[src/rtl/syscall_ctrl.sv]
`default_nettype none
// ============================================================================
// Module      : syscall_ctrl
// Description : Syscall service controller. Print syscalls queue their operand
//               in a small FIFO that a display FSM drains, holding each value
//               on the display for DWELL cycles. A halt syscall stalls the
//               pipeline, waits for all queued prints to finish displaying,
//               then halts the CPU until the board "go" button is pressed.
// Ports       : clk, rst (async, active-high)
//               syscall/ra/rb  - syscall request, service code, print operand
//               go             - resume pulse from board button
//               stall, halt    - pipeline freeze / CPU halted
//               disp_data/disp_valid - displayed value and dwell-window flag
//               pending        - FIFO occupancy
//               sys_count      - accepted syscall count (wraps)
// Revision    : 1.0 - initial release
// ============================================================================
module syscall_ctrl #(
    parameter int DEPTH = 4,
    parameter int DWELL = 4
) (
    input  logic                     clk,
    input  logic                     rst,
    input  logic                     syscall,
    input  logic [31:0]              ra,
    input  logic [31:0]              rb,
    input  logic                     go,
    output logic                     stall,
    output logic                     halt,
    output logic [31:0]              disp_data,
    output logic                     disp_valid,
    output logic [$clog2(DEPTH):0]   pending,
    output logic [15:0]              sys_count
);

    localparam int c_AW = $clog2(DEPTH);
    localparam int c_CW = c_AW + 1;
    localparam int c_DW = $clog2(DWELL) + 1;

    localparam logic [c_CW-1:0] c_FULL         = c_CW'(DEPTH);
    localparam logic [c_DW-1:0] c_DWELL_RELOAD = c_DW'(DWELL - 1);
    localparam logic [31:0]     c_HALT_CODE    = 32'h0000_000A;

    localparam logic [0:0] c_ST_IDLE = 1'b0;
    localparam logic [0:0] c_ST_SHOW = 1'b1;

    logic [31:0]     r_mem [0:DEPTH-1];
    logic [c_AW-1:0] r_wr_ptr;
    logic [c_AW-1:0] r_rd_ptr;
    logic [c_CW-1:0] r_count;
    logic [0:0]      r_state;
    logic [c_DW-1:0] r_dwell;
    logic [31:0]     r_disp_data;
    logic            r_disp_valid;
    logic            r_halt;
    logic            r_halt_pend;
    logic [15:0]     r_sys_count;

    logic w_stall;
    logic w_accept;
    logic w_is_halt;
    logic w_push;
    logic w_halt_req;
    logic w_has_data;
    logic w_pop;

    // Stall depends only on registered state so the pipeline never sees a
    // combinational loop through syscall.
    assign w_stall    = (r_count == c_FULL) | r_halt_pend | r_halt;
    assign w_accept   = syscall & ~w_stall;
    assign w_is_halt  = (ra == c_HALT_CODE);
    assign w_push     = w_accept & ~w_is_halt;
    assign w_halt_req = w_accept & w_is_halt;
    assign w_has_data = (r_count != '0);

    // The FSM takes the FIFO head when idle, or when the current dwell
    // window has just expired. Everything freezes while halted.
    assign w_pop = ~r_halt & w_has_data &
                   ((r_state == c_ST_IDLE) |
                    ((r_state == c_ST_SHOW) & (r_dwell == '0)));

    // Storage array carries no reset; pointers and count define validity.
    always_ff @(posedge clk) begin
        if (w_push) begin
            r_mem[r_wr_ptr] <= rb;
        end
    end

    always_ff @(posedge clk or posedge rst) begin
        if (rst) begin
            r_wr_ptr     <= '0;
            r_rd_ptr     <= '0;
            r_count      <= '0;
            r_state      <= c_ST_IDLE;
            r_dwell      <= '0;
            r_disp_data  <= '0;
            r_disp_valid <= 1'b0;
            r_halt       <= 1'b0;
            r_halt_pend  <= 1'b0;
            r_sys_count  <= '0;
        end else begin
            // FIFO pointers and occupancy
            if (w_push) begin
                r_wr_ptr <= r_wr_ptr + 1'b1;
            end
            if (w_pop) begin
                r_rd_ptr <= r_rd_ptr + 1'b1;
            end
            case ({w_push, w_pop})
                2'b10:   r_count <= r_count + 1'b1;
                2'b01:   r_count <= r_count - 1'b1;
                default: r_count <= r_count;
            endcase

            if (w_accept) begin
                r_sys_count <= r_sys_count + 1'b1;
            end

            // Halt sequencing: a pending halt waits until every queued print
            // has completed its dwell and the display has gone idle.
            if (r_halt) begin
                if (go) begin
                    r_halt      <= 1'b0;
                    r_halt_pend <= 1'b0;
                end
            end else begin
                if (w_halt_req) begin
                    r_halt_pend <= 1'b1;
                end
                if (r_halt_pend && (r_count == '0) && (r_state == c_ST_IDLE)) begin
                    r_halt <= 1'b1;
                end
            end

            // Display FSM
            if (!r_halt) begin
                case (r_state)
                    c_ST_IDLE: begin
                        if (w_has_data) begin
                            r_disp_data  <= r_mem[r_rd_ptr];
                            r_dwell      <= c_DWELL_RELOAD;
                            r_disp_valid <= 1'b1;
                            r_state      <= c_ST_SHOW;
                        end
                    end
                    c_ST_SHOW: begin
                        if (r_dwell != '0) begin
                            r_dwell <= r_dwell - 1'b1;
                        end else if (w_has_data) begin
                            r_disp_data <= r_mem[r_rd_ptr];
                            r_dwell     <= c_DWELL_RELOAD;
                        end else begin
                            r_disp_valid <= 1'b0;
                            r_state      <= c_ST_IDLE;
                        end
                    end
                    default: begin
                        r_state <= c_ST_IDLE;
                    end
                endcase
            end
        end
    end

    assign stall      = w_stall;
    assign halt       = r_halt;
    assign disp_data  = r_disp_data;
    assign disp_valid = r_disp_valid;
    assign pending    = r_count;
    assign sys_count  = r_sys_count;

endmodule
`default_nettype wire
[config.mk]
export PLATFORM = asap7
export DESIGN_NAME = syscall_ctrl
export DESIGN_NICKNAME = d
export VERILOG_FILES = /design/src/rtl/syscall_ctrl.sv
export SDC_FILE = /design/constraint.sdc
export NUM_CORES = 1
export LEC_CHECK = 0
export ABC_AREA = 1
export BUFFER_PORTS_ARGS = -buffer_cell BUFx2_ASAP7_75t_R
export CAP_MARGIN = 20
export CORE_AREA = 1 1 16.5 16.7
export CORNER = WC
export CTS_CLUSTER_DIAMETER = 8
export DETAILED_ROUTE_END_ITERATION = 10
export DIE_AREA = 0 0 17.5 17.7
export PLACE_DENSITY = 0.76
export SLEW_MARGIN = 20
export SYNTH_ARGS = -nofsm -noshare
export SYNTH_HDL_FRONTEND = slang
export SYNTH_SLANG_ARGS = --single-unit
[constraint.sdc]
# times in ps, capacitances in fF
create_clock -name clk -period 820 [get_ports clk]
set_input_delay 164 -clock clk [delete_from_list [all_inputs] [get_ports clk]]
set_output_delay 164 -clock clk [all_outputs]
set_load 1 [all_outputs]
* Word level (Yosys, flattened, before mapping)
Memory sizes are Yosys's and may differ from the RTL's.
Cells that the tools add are included.
** Word-level totals
- Register bits :: 62
- Memory bits (writable) :: 128
- Bits of input ports :: 68
- Output and inout bits :: 54
- Word-level logic and storage cells :: 71
- Memories :: 1
** Cells by class
- Add/sub/neg operators :: 6
- Equality and inequality tests :: 8
- Mux-type cells :: 22
- Bitwise operators :: 13
- Reduce and logical (&&, ||, !) cells :: 11
** Memories
- r_mem :: words 4, width 32, read ports 1, clocked after memory_dff 0, write ports 1, RTL line 47 : logic [31:0] r_mem [0:DEPTH-1];
** Operator list (count)
- $mux 32 :: 2
- $pmux 32 s2 :: 1
- $eq 32x4->1 const B :: 1
- $add 16x1->16 const B :: 1
- $mux 1 :: 13
- $pmux 3 s2 :: 2
- $ne 2x2->1 const B :: 4
- $and 1x1->1 :: 6
- $logic_not 3->1 :: 2
- $mux 3 :: 2
- $reduce_bool 3->1 :: 2
- $sub 3x1->3 const B :: 2
- $add 2x1->2 const B :: 2
- $not 1->1 :: 4
- $pmux 1 s2 :: 2
- $reduce_and 2->1 :: 2
- $reduce_and 4->1 :: 1
- $reduce_bool 2->1 :: 2
- $add 3x1->3 const B :: 1
- $eq 3x3->1 const B :: 1
- $or 1x1->1 :: 3
- $eq 2x1->1 const B :: 1
- $eq 2x2->1 const B :: 1
- $logic_and 1x1->1 :: 2

* Logic depth before layout (Yosys ltp)
Gate-level depths: netlist of the first run.
- Word-level depth :: 8
- Mapped depth :: 10
- Depth with buffers taken out :: 10

* Least setup slack after synthesis of the first run
Ideal clock, no wire load.
- Kind :: input to register
- Start :: input port ra[3]
- End :: register r_wr_ptr[1]
- Library setup time :: 34.3 ps
- Arrival :: 477.4 ps
- Required time :: 785.7 ps
- Setup slack :: 308.2 ps
- Stages :: 9
- Path buffers :: 1
- Cells stage by stage :: NAND2x1 INVx1 NAND2x1 NOR2x1 NAND2x1 OAI21x1 NOR2x2 BUFx2 XOR2x2
** On the way
- Word-level cells in the longest chain between the ends :: 3
** Ends and longest elaborated chain
- from (decl) :: RTL line 25 : input logic [31:0] ra,
- $eq 32x4->1 :: RTL line 71 : assign w_is_halt = (ra == c_HALT_CODE);
- $not 1->1 :: RTL line 72 : assign w_push = w_accept & ~w_is_halt;
- $and 1x1->1 :: RTL line 72
- to (signal assigned) :: RTL line 104 : r_wr_ptr <= r_wr_ptr + 1'b1;
- to (decl) :: RTL line 48 : logic [c_AW-1:0] r_wr_ptr;
Every way passes these cells.
A chain may end at the register's enable or synchronous reset.

* Final worst setup path of the first run
- Start :: register r_count[0] (netlist: pending[0])
- End :: memory r_mem[1][12]
** On the way
- Word-level cells in the longest chain between the ends :: 8
** Ends and longest elaborated chain
- from (decl) :: RTL line 50 : logic [c_CW-1:0] r_count;
- from (signal assigned) :: RTL line 110 : 2'b10: r_count <= r_count + 1'b1;
- from (signal assigned) :: RTL line 111 : 2'b01: r_count <= r_count - 1'b1;
- from (signal assigned) :: RTL line 112 : default: r_count <= r_count;
- $eq 3x3->1 :: RTL line 69 : assign w_stall = (r_count == c_FULL) | r_halt_pend | r_halt;
- $or 1x1->1 (2 in a row) :: RTL line 69
- $not 1->1 :: RTL line 70 : assign w_accept = syscall & ~w_stall;
- $and 1x1->1 :: RTL line 70
- $and 1x1->1 :: RTL line 72
- $mux 1 :: RTL line 84 : if (w_push) begin
- $mux 1 (not written as such) :: RTL line 85 : r_mem[r_wr_ptr] <= rb;
- to (decl) :: RTL line 47
Every way passes these cells.

==> summary.md, run 1 <==
| Metric | Value |
|---|---|
| Status | `finished clean` |
| Worst Path Max Fanout | `26` |
| Synthesized area | `128.9 um^2` |
| PostCTS Resize Cnt | `0` |
| CTS buffer count | `17` |
| Fill cell count | `1233` |
| First-pass GRT wire length | `3845 um` |
| TritonCTS clock tree | `done` |
| Nets | `1181` |
| Initial core utilization | `0.5425` |
| IO Count | `122` |
| Vias in the first global route | `7789` |
| Die height | `17.70 um` |
| CP Data Required Time | `916 ps` |
| Mapped Cells | `954` |
| Final hold slack | `72.76 ps` |
| Row count | `57` |
| Synth unique cells | `27` |
| Crit path time final | `633.9 ps` |
| Post-synth top cells | `AO21x1 (218), DFFHQNx1 (128), NOR2x1 (113)` |
| Primary FF master, synth | `DFFHQNx1` |
| Leakage power | `1490 nW` |
| Top Layer Used | `M5` |
| Arrival time at the worst endpoint | `730 ps` |
| Register area | `60.83 um^2` |
| Syn avg cell area | `0.1352 um^2` |
| Final HPWL DP | `1609 um` |
| WL M3 | `1108 um` |
| Slew Limit Fails | `0` |
| Residual DRC | `0` |
| Sequential-to-total area share from yosys stat | `0.4717` |
| Pin count of the biggest net entering global routing | `66` |
| Min-delay worst type | `in2reg` |
| Longest Clk Path Bufs | `2` |
| Final period util | `0.7731` |
| DP Cell Count | `1206` |
| # Max-Cap Violations | `0` |
| Startpoint Class | `flip-flop` |
| GR Overflow Total | `0` |
| Setup bufs post-CTS | `0` |
| PwrDens | `7903 nW/um^2` |
| Global-route usage over all layers | `0.09367` |
| Transition time of the tightest slew-check pin | `225.1 ps` |
| Cts hold-fix bufs | `0` |
| Routed WL | `2372 um` |
| Max Fclk | `1577 MHz` |
| Post-Layout Cell Count | `1240` |
| # diodes | `0` |
| Layout Utilization | `0.6161` |
| Setup Skew | `9.141 ps` |
| Clk Latency, worst-skew pair | `126 ps` |
| Async SR Flop Fraction | `0.3263` |
| Mean routed wirelength per cell | `1.913 um` |
| Slew headroom | `0.2964` |
| DR iter-0 viols | `160` |
| Hold Vio Cnt, Final | `0` |
| Post-DR vias/cell | `6.856` |
| WL M2 | `952 um` |
| Post-synthesis register bit count | `190` |
| Antenna Violating Nets Remaining | `0` |
| # setup viols final | `0` |
| M4 WL | `252 um` |
| Pre-Repair DR Iteration Count | `4` |
| Multi-input gate area | `58.35 um^2` |
| Routability congestion estimate | `0.5313` |
| Core ar. | `237.7 um^2` |
| Final setup TNS | `0 ps` |
| Critical setup path kind | `reg2reg` |
| H-tree depth | `4` |
| Synth top area cells | `DFFHQNx1 (29%), DFFASRHQNx1 (18%), AO21x1 (15%), NOR2x1 (7.7%), OAI21x1 (6.8%)` |
| Max rail drop VDD | `0.002772 V` |
| Design Power | `1.157 mW` |
| # clock sinks | `190` |
| RSZ-0062 raised after global routing | `no` |
| # port buffers | `121` |
| Most numerous cell in the Yosys netlist | `AO21x1` |
| Die X | `17.50 um` |
| Area Overhead vs Synth | `13.57%` |
| Routed via count | `8501` |
| Cell taking the most area after synthesis | `DFFHQNx1` |
| Fraction of layout cells with a size suffix above 1 | `0.2131` |
| CP endpoint kind | `flip-flop` |
| Yosys warning count | `1` |
| Root Buffer | `BUFx4` |
| Synth top area share | `0.2895` |
| Full die area | `309.8 um^2` |
| Clock-pin slew on the worst setup and hold paths | `28 ps` |
==> cell type report <==
type | instances | share of cell area
Sequential cell | 190 | 0.4154
Multi-Input combinational cell | 593 | 0.3984
Timing Repair Buffer | 138 | 0.07298
Inverter | 111 | 0.03395
Clock buffer | 23 | 0.02917
Tap cell | 114 | 0.02270
Tie cell | 62 | 0.01852
Clock inverter | 9 | 0.008861
==> sequential cells by signal, summed over array words and instances (netlist names) <==
signal and count:
disp_data 32, disp_valid 1, halt 1, pending 3, r_dwell 3, r_halt_pend 1, r_mem 128, r_rd_ptr 2
r_state 1, r_wr_ptr 2, sys_count 16
==> through the flow <==
| step | setup WS [ps] | instance area [um^2] |
|---|---|---|
| after floorplan | 308.2 | 131.6 |
| after global placement | 161.2 | 140.3 |
| after detailed placement | 160.5 | 140.3 |
| after CTS | 195.8 | 145.9 |
| after global routing | 169.4 | 146.4 |
| final | 186.1 | 146.4 |
==> critical path, cell delays in order (launching register included) <==
cell and delay, ps:
DFFASRHQNx1 124, NAND2x2 44, OAI21x1 30, NOR2x2 46, OAI21x1 73, NOR2x2 86, NAND2x2 62, BUFx3 90
OAI21x1 32
==> cell usage in the layout (no fill, tap or decap), types with 3 or more instances in the layout <==
| cell type | instances |
|---|---|
| OAI21x1 | 75 |
| AO21x1 | 218 |
| INVx3 | 4 |
| AND2x2 | 19 |
| NOR2x2 | 3 |
| NAND2x1 | 31 |
| NAND2x2 | 3 |
| BUFx5 | 3 |
| INVx1 | 106 |
| AND3x1 | 26 |
| INVx5 | 4 |
| TIEHIx1 | 62 |
| BUFx2 | 131 |
| XOR2x2 | 17 |
| DFFHQNx1 | 128 |
| BUFx3 | 3 |
| AOI21x1 | 53 |
| NOR2x1 | 113 |
| BUFx10 | 18 |
| NAND3x1 | 4 |
| AOI22x1 | 3 |
| DFFASRHQNx1 | 62 |
| OA21x2 | 20 |
==> power by group <==
group          switching (mW)  total, mW  internal, mW
logic                   0.273      0.531         0.257
registers              0.0618      0.459         0.396
clock network          0.0796      0.168        0.0885
total                   0.415       1.16         0.741
==> cells by family (layout without fill, tap and decap cells) <==
logic type      count (synthesis)  after routing  synth area share
compound gates                372            372            0.2856
simple gates                  204            204            0.1457
flops                         190            190            0.4717
buf+inv                       170            281           0.07542
xor+xnor                       17             17           0.02114
other cells                     1             62         0.0003392
==> worst paths after layout <==
kind                               from       endpoint  slack [ps]  cells past startpoint
max                          pending[0]   r_mem[1][12]         186                      8
min                              rb[16]   r_mem[2][16]          73                      3
max reg2reg                  pending[0]   r_mem[1][12]         186                      8
min reg2reg                r_mem[2][21]   r_mem[2][21]          76                      1
max in group asynchronous           rst   sys_count[3]         543                      3
min in group asynchronous           rst  disp_data[11]          90                      2
==> per-layer routing <==
layer	vias to the layer above	global-route usage
M3	473	0.1772
M1	3373	-
M2	4591	0.2348
M5	0	0.02396
M6	0	0
M7	-	0
M4	64	0.02547
No activity file was read; power rests on OpenSTA's default activity.
==> run 2, diff against run 1 <==
==> config.mk (replaced) <==
export PLATFORM = asap7
export DESIGN_NAME = syscall_ctrl
export DESIGN_NICKNAME = d
export VERILOG_FILES = /design/src/rtl/syscall_ctrl.sv
export SDC_FILE = /design/constraint.sdc
export NUM_CORES = 1
export LEC_CHECK = 0
export ABC_AREA = 0
export BUFFER_PORTS_ARGS = -buffer_cell BUFx2_ASAP7_75t_R
export CAP_MARGIN = 20
export CORE_AREA = 1 1 16.6 16.8
export CORNER = WC
export CTS_CLUSTER_DIAMETER = 8
export DETAILED_ROUTE_END_ITERATION = 10
export DIE_AREA = 0 0 17.6 17.8
export PLACE_DENSITY = 0.77
export SLEW_MARGIN = 20
export SYNTH_ARGS = -nofsm -noshare
export SYNTH_HDL_FRONTEND = slang
export SYNTH_SLANG_ARGS = --single-unit
==> constraint.sdc (replaced) <==
# times in ps, capacitances in fF
create_clock -name clk -period 660 [get_ports clk]
set_input_delay 132 -clock clk [delete_from_list [all_inputs] [get_ports clk]]
set_output_delay 132 -clock clk [all_outputs]
set_load 1 [all_outputs]
==> summary.md, run 2 <==
| Metric | Value |
|---|---|
| Status | `finished clean` |
| Fill cell count | `1293` |
| Clk Latency, worst-skew pair | `126 ps` |
| Biggest register | `r_mem` |
| PostCTS Resize Cnt | `0` |
| IO Count | `122` |
| # clock sinks | `190` |
| RR Startpoint | `pending[1]` |
| Row count | `58` |
| Slew Limit Fails | `0` |
| Primary FF master, synth | `DFFHQNx1` |
| Full die area | `313.3 um^2` |
| Area Overhead vs Synth | `12.79%` |
| # port buffers | `121` |
| Design Power | `1.385 mW` |
| Worst-path cell chain | `NAND2x1, OA211x2, AND2x2, OA211x2, BUFx5, AND3x1, AO21x2` |
| Residual DRC | `0` |
| Post-DR vias/cell | `7.169` |
| Longest Clk Path Bufs | `2` |
| Max Fclk | `1794 MHz` |
| Critical setup path kind | `reg2reg` |
| Pin count of the biggest net entering global routing | `84` |
| RR Endpoint | `r_mem[2][13]` |
| Yosys warning count | `1` |
| Crit path capture | `r_mem[2][13]` |
| Nets | `1216` |
| Leakage power | `1576 nW` |
| Critical-path top delay cell | `DFFASRHQNx1` |
| Max rail drop VDD | `0.003750 V` |
| Flop2flop setup slack | `103 ps` |
| CP endpoint kind | `flip-flop` |
| CTS buffer count | `17` |
| CP Data Required Time | `766 ps` |
| Mean routed wirelength per cell | `2.016 um` |
| Antenna Violating Nets Remaining | `0` |
| Mapped Cells | `998` |
| Hold Vio Cnt, Final | `0` |
| DR iter-0 viols | `190` |
| Commonest cells after routing, fill and taps aside | `INVx1 (175), DFFHQNx1 (128), BUFx2 (127), AND3x1 (117), NAND2x1 (71)` |
| Crit path time final | `557.4 ps` |
| TritonCTS clock tree | `done` |
| Vias in the first global route | `8485` |
| Setup crit start | `pending[1]` |
| Largest register FFs | `128` |
| Arrival time at the worst endpoint | `663 ps` |
| Synthesized area | `131.2 um^2` |
| Synth top area share | `0.2845` |
| Final period util | `0.8446` |
| Die height | `17.80 um` |
| Most common cell after layout, fill and taps aside | `INVx1` |
| Sequential-to-total area share from yosys stat | `0.4637` |
| Routed WL | `2574 um` |
| Startpoint Class | `flip-flop` |
| # Max-Cap Violations | `0` |
| Fraction of layout cells with a size suffix above 1 | `0.3282` |
| GR Overflow Total | `0` |
| Clock-pin slew on the worst setup and hold paths | `26 ps` |
| Die X | `17.60 um` |
| Cts hold-fix bufs | `0` |
| Async SR Flop Fraction | `0.3263` |
| Setup bufs post-CTS | `0` |
| Reg2Reg Depth | `7` |
| Most numerous cell in the Yosys netlist | `INVx1` |
| Multi-input gate area | `56.22 um^2` |
| Routed via count | `9155` |
| Global-route usage over all layers | `0.09942` |
| First-pass GRT wire length | `4078 um` |
| RSZ-0062 raised after global routing | `no` |
| Routability congestion estimate | `0.5466` |
| PwrDens | `9360 nW/um^2` |
| Top cell by count, worst path | `OA211x2` |
| Post-synth top cells | `INVx1 (178), DFFHQNx1 (128), AND3x1 (117)` |
| Worst Path Max Fanout | `64` |
| Register area | `60.83 um^2` |
| Final HPWL DP | `1645 um` |
| Initial core utilization | `0.5387` |
| Min-delay worst type | `in2async` |
| # setup viols final | `0` |
| Cell taking the most area after synthesis | `DFFHQNx1` |
| # diodes | `0` |
| Final setup TNS | `0 ps` |
| Syn avg cell area | `0.1315 um^2` |
| Synth top area cells | `DFFHQNx1 (28%), DFFASRHQNx1 (18%), AND3x1 (7.8%), INVx1 (5.9%), AO21x2 (5.4%)` |
| Transition time of the tightest slew-check pin | `248.7 ps` |
| Core ar. | `243.5 um^2` |
| Root Buffer | `BUFx4` |
| Synth unique cells | `34` |
| Post-synthesis register bit count | `190` |
| Delay of the slowest cell on the worst path | `136 ps` |
| Pre-Repair DR Iteration Count | `4` |
| Setup Skew | `7.733 ps` |
| H-tree depth | `4` |
| Slew headroom | `0.2229` |
==> run 2: per-stage QoR <==
step / setup WS [ps] / std cells / area, um^2 / utilization / hold slack [ps]
6_report: 102.6 / 1277 / 148.0 / 0.6076 / 22.50
5_1_grt: 91.52 / 1277 / 148.0 / 0.6076 / 17.49
4_1_cts: 113.5 / 1275 / 147.5 / 0.6057 / 41.73
3_5_place_dp: 47.92 / 1243 / 141.6 / 0.5815 / 88.66
3_3_place_gp: 54.02 / 1243 / 141.6 / 0.5815 / 87.21
2_1_floorplan: 112.4 / 1059 / 133.9 / - / 82.46
==> run 2: final cells by class <==
type | instances | area share
Sequential cell | 190 | 0.4111
Multi-Input combinational cell | 559 | 0.3799
Timing Repair Buffer | 140 | 0.07498
Inverter | 178 | 0.05311
Clock buffer | 24 | 0.03321
Tap cell | 116 | 0.02286
Tie cell | 62 | 0.01833
Clock inverter | 8 | 0.006503
==> run 2: where the power goes <==
| part | switching [mW] | internal, mW | total (mW) |
|---|---|---|---|
| clock network | 0.0994 | 0.127 | 0.226 |
| logic | 0.298 | 0.316 | 0.616 |
| registers | 0.0630 | 0.480 | 0.543 |
==> run 2: metal layers <==
metal	GRT usage	wire, um	up-vias
M1	-	-	3540
M2	0.2332	938	4923
M3	0.1997	1268	591
M4	0.02479	267	101
M5	0.03016	98	0
M6	0	0	0
M7	0	0	-
==> run 2: kinds of logic (layout without fill, tap and decap cells) <==
kind of cell,Yosys count,count (layout),share of synthesized area
simple gates,271,271,0.1869
buf+inv,248,350,0.1075
compound gates,268,268,0.2169
other cells,1,62,0.0003334
xor+xnor,20,20,0.02467
flops,190,190,0.4637
==> run 2: how the worst min path moves through the flow <==
stage | startpoint | to | slack [ps] | cells past startpoint
3_5_place_dp | r_dwell[2] | r_dwell[2] | 89 | 1
3_3_place_gp | r_dwell[2] | r_dwell[2] | 87 | 1
5_1_grt | rst | disp_data[1] | 17 | 2
2_1_floorplan | r_dwell[2] | r_dwell[2] | 82 | 1
4_1_cts | rb[6] | r_mem[3][6] | 42 | 2
6_report | rst | disp_data[1] | 23 | 2
==> run 2: worst max-delay path, delay by kind of cell (launching register included) <==
kind / cells / cell delay (ps)
buffers and inverters: 1 / 88
and+or+nand+nor: 3 / 150
DFF: 1 / 136
AOI/OAI and AO/OA: 3 / 138
==> run 3, diff against run 2 <==
==> config.mk (replaced) <==
export PLATFORM = asap7
export DESIGN_NAME = syscall_ctrl
export DESIGN_NICKNAME = d
export VERILOG_FILES = /design/src/rtl/syscall_ctrl.sv
export SDC_FILE = /design/constraint.sdc
export NUM_CORES = 1
export LEC_CHECK = 0
export ABC_AREA = 1
export BUFFER_PORTS_ARGS = -buffer_cell BUFx2_ASAP7_75t_R
export CAP_MARGIN = 20
export CORE_AREA = 1 1 16.7 16.9
export CORNER = WC
export CTS_CLUSTER_DIAMETER = 8
export DETAILED_ROUTE_END_ITERATION = 10
export DIE_AREA = 0 0 17.7 17.9
export PLACE_DENSITY = 0.78
export SLEW_MARGIN = 20
export SYNTH_ARGS = -nofsm -noshare
export SYNTH_HDL_FRONTEND = slang
export SYNTH_SLANG_ARGS = --single-unit
==> constraint.sdc (replaced) <==
# times in ps, capacitances in fF
create_clock -name clk -period 480 [get_ports clk]
set_input_delay 96 -clock clk [delete_from_list [all_inputs] [get_ports clk]]
set_output_delay 96 -clock clk [all_outputs]
set_load 1 [all_outputs]
==> summary.md, run 3 (synthesis results as in run 1) <==
| Metric | Value |
|---|---|
| GR Overflow Total | `0` |
| Longest Clk Path Bufs | `2` |
| TritonCTS clock tree | `done` |
| Most common cell after layout, fill and taps aside | `AO21x1` |
| Max Fclk | `2183 MHz` |
| # diodes | `0` |
| Final setup TNS | `0 ps` |
| Root Buffer | `BUFx4` |
| Routed WL | `2367 um` |
| RSZ-0062 raised after global routing | `no` |
| Crit path time final | `458.2 ps` |
| Fraction of layout cells with a size suffix above 1 | `0.2302` |
| Nets | `1206` |
| Largest register FFs | `128` |
| IO Count | `122` |
| WL M2 | `952 um` |
| Min-delay worst type | `in2reg` |
| Internal Pwr Total | `1.321 mW` |
| Row count | `58` |
| H-tree depth | `4` |
| Reg2Reg Depth | `9` |
| Setup Skew | `9.471 ps` |
| Initial core utilization | `0.5258` |
| # Max-Cap Violations | `0` |
| # setup viols final | `0` |
| Status | `finished clean` |
| M4 WL | `245 um` |
| DR iter-0 viols | `238` |
| Full die area | `316.8 um^2` |
| CP endpoint kind | `flip-flop` |
| Residual DRC | `0` |
| Worst Path Max Fanout | `36` |
| Antenna Violating Nets Remaining | `0` |
| Area Overhead vs Synth | `15.64%` |
| Hold Path Stages | `3` |
| Slew Limit Fails | `0` |
| Global-route usage over all layers | `0.09169` |
| # clock sinks | `190` |
| Clk pwr share | `0.159` |
| Core ar. | `245.2 um^2` |
| RR Startpoint | `pending[0]` |
| PwrDens | `13620 nW/um^2` |
| Final HPWL DP | `1658 um` |
| WL M3 | `1121 um` |
| CTS buffer count | `17` |
| Post-DR vias/cell | `6.776` |
| Hold Vio Cnt, Final | `0` |
| Register share of total power | `0.386` |
| Routability congestion estimate | `0.5287` |
| CP Data Required Time | `594 ps` |
| Net Sw Power | `0.7083 mW` |
| Transition time of the tightest slew-check pin | `196.5 ps` |
| Critical setup path kind | `reg2reg` |
| Setup bufs post-CTS | `0` |
| Pin count of the biggest net entering global routing | `46` |
| Design Power | `2.031 mW` |
| Switching fraction of total power | `0.3488` |
| Vias in the first global route | `7895` |
| Clk Latency, worst-skew pair | `125 ps` |
| DP Cell Count | `1228` |
| Final hold slack | `5.821 ps` |
| Die X | `17.70 um` |
| Biggest register | `r_mem` |
| Post-Layout Cell Count | `1267` |
| Arrival time at the worst endpoint | `572 ps` |
| Pre-Repair DR Iteration Count | `4` |
| Slew headroom | `0.3860` |
| Routed via count | `8585` |
| Worst hold start | `rb[20]` |
| Setup crit start | `pending[0]` |
| Max rail drop VDD | `0.005124 V` |
| Final period util | `0.9545` |
| Die height | `17.90 um` |
| # port buffers | `121` |
| Commonest cells after routing, fill and taps aside | `AO21x1 (218), BUFx2 (145), DFFHQNx1 (128), NOR2x1 (113), INVx1 (106)` |
| Leakage power | `1553 nW` |
| Mean routed wirelength per cell | `1.868 um` |
| First-pass GRT wire length | `3848 um` |
| Clock-pin slew on the worst setup and hold paths | `27 ps` |
| Combinational share of power | `0.456` |
| Startpoint Class | `flip-flop` |
-- run 3: changes by cell type in the layout (fill, tap and decap cells not counted), moves of 34 or more --
cell,change
AND3x1,-91
AO21x1,+166
AO21x2,-69
AOI21x1,+36
INVx1,-69
NAND2x1,-40
NOR2x1,+110
OA211x2,-34
OA21x2,-47
OAI21x1,+69
OR3x1,-41
-- run 3: per-stage QoR --
step / util / worst slack [ps] / instance area (um^2)
2_1_floorplan: - / 1.383 / 131.6
3_3_place_gp: 0.5814 / 14.35 / 142.6
3_5_place_dp: 0.5814 / 10.02 / 142.6
4_1_cts: 0.6057 / 15.64 / 148.5
5_1_grt: 0.6080 / 1.310 / 149.1
6_report: 0.6080 / 21.84 / 149.1
-- run 3: path summary, 6_finish.rpt --
path	endpoint	slack (ps)
hold reg to reg	r_mem[2][13]	76
max in group asynchronous	disp_data[27]	320
min in group asynchronous	sys_count[9]	15
hold / removal	r_mem[2][20]	6
setup / recovery	r_mem[0][22]	22
setup reg to reg	r_mem[0][22]	22
-- run 3: final cells by class --
type                       count  area, um^2
fill                        1297       96.13
sequential                   190       60.83
multi-input combinational    593       58.35
timing repair buffer         163       12.90
clock buffer                  27       5.526
inverter                     111       4.972
tap                          116       3.383
tie                           62       2.712
clock inverter                 5      0.4374
-- run 3: layer usage --
metal  track usage  share of wire
M2          0.2303           0.40
M5         0.01960          0.020
M6               0              0
M7               0              0
M3          0.1780           0.47
M4         0.02143           0.10
-- run 3: power groups by stage --
stage	logic [mW]	clock network, mW	registers [mW]
final	0.926	0.322	0.783
after CTS	0.933	0.324	0.783
after detailed placement	0.930	0	0.795
after floorplan	0.788	0	0.783
after global routing	0.979	0.336	0.793
after global placement	0.920	0	0.792
-- run 3: critical path: stages, from the launching register on --
cell	delay, ps
DFFASRHQNx1	107
NAND2x2	37
OAI21x1	28
NOR2x2	26
OAI21x1	31
BUFx3	47
NOR2x2	22
BUFx8	52
NOR2x1	31
AO21x1	37
-- run 3: what timing repair did --
action / CTS / global route
hold buffers: 0 / 7
resized for setup: 0 / 3
endpoints found under the hold margin: 0 / 7
endpoints found under the setup margin: 0 / 15
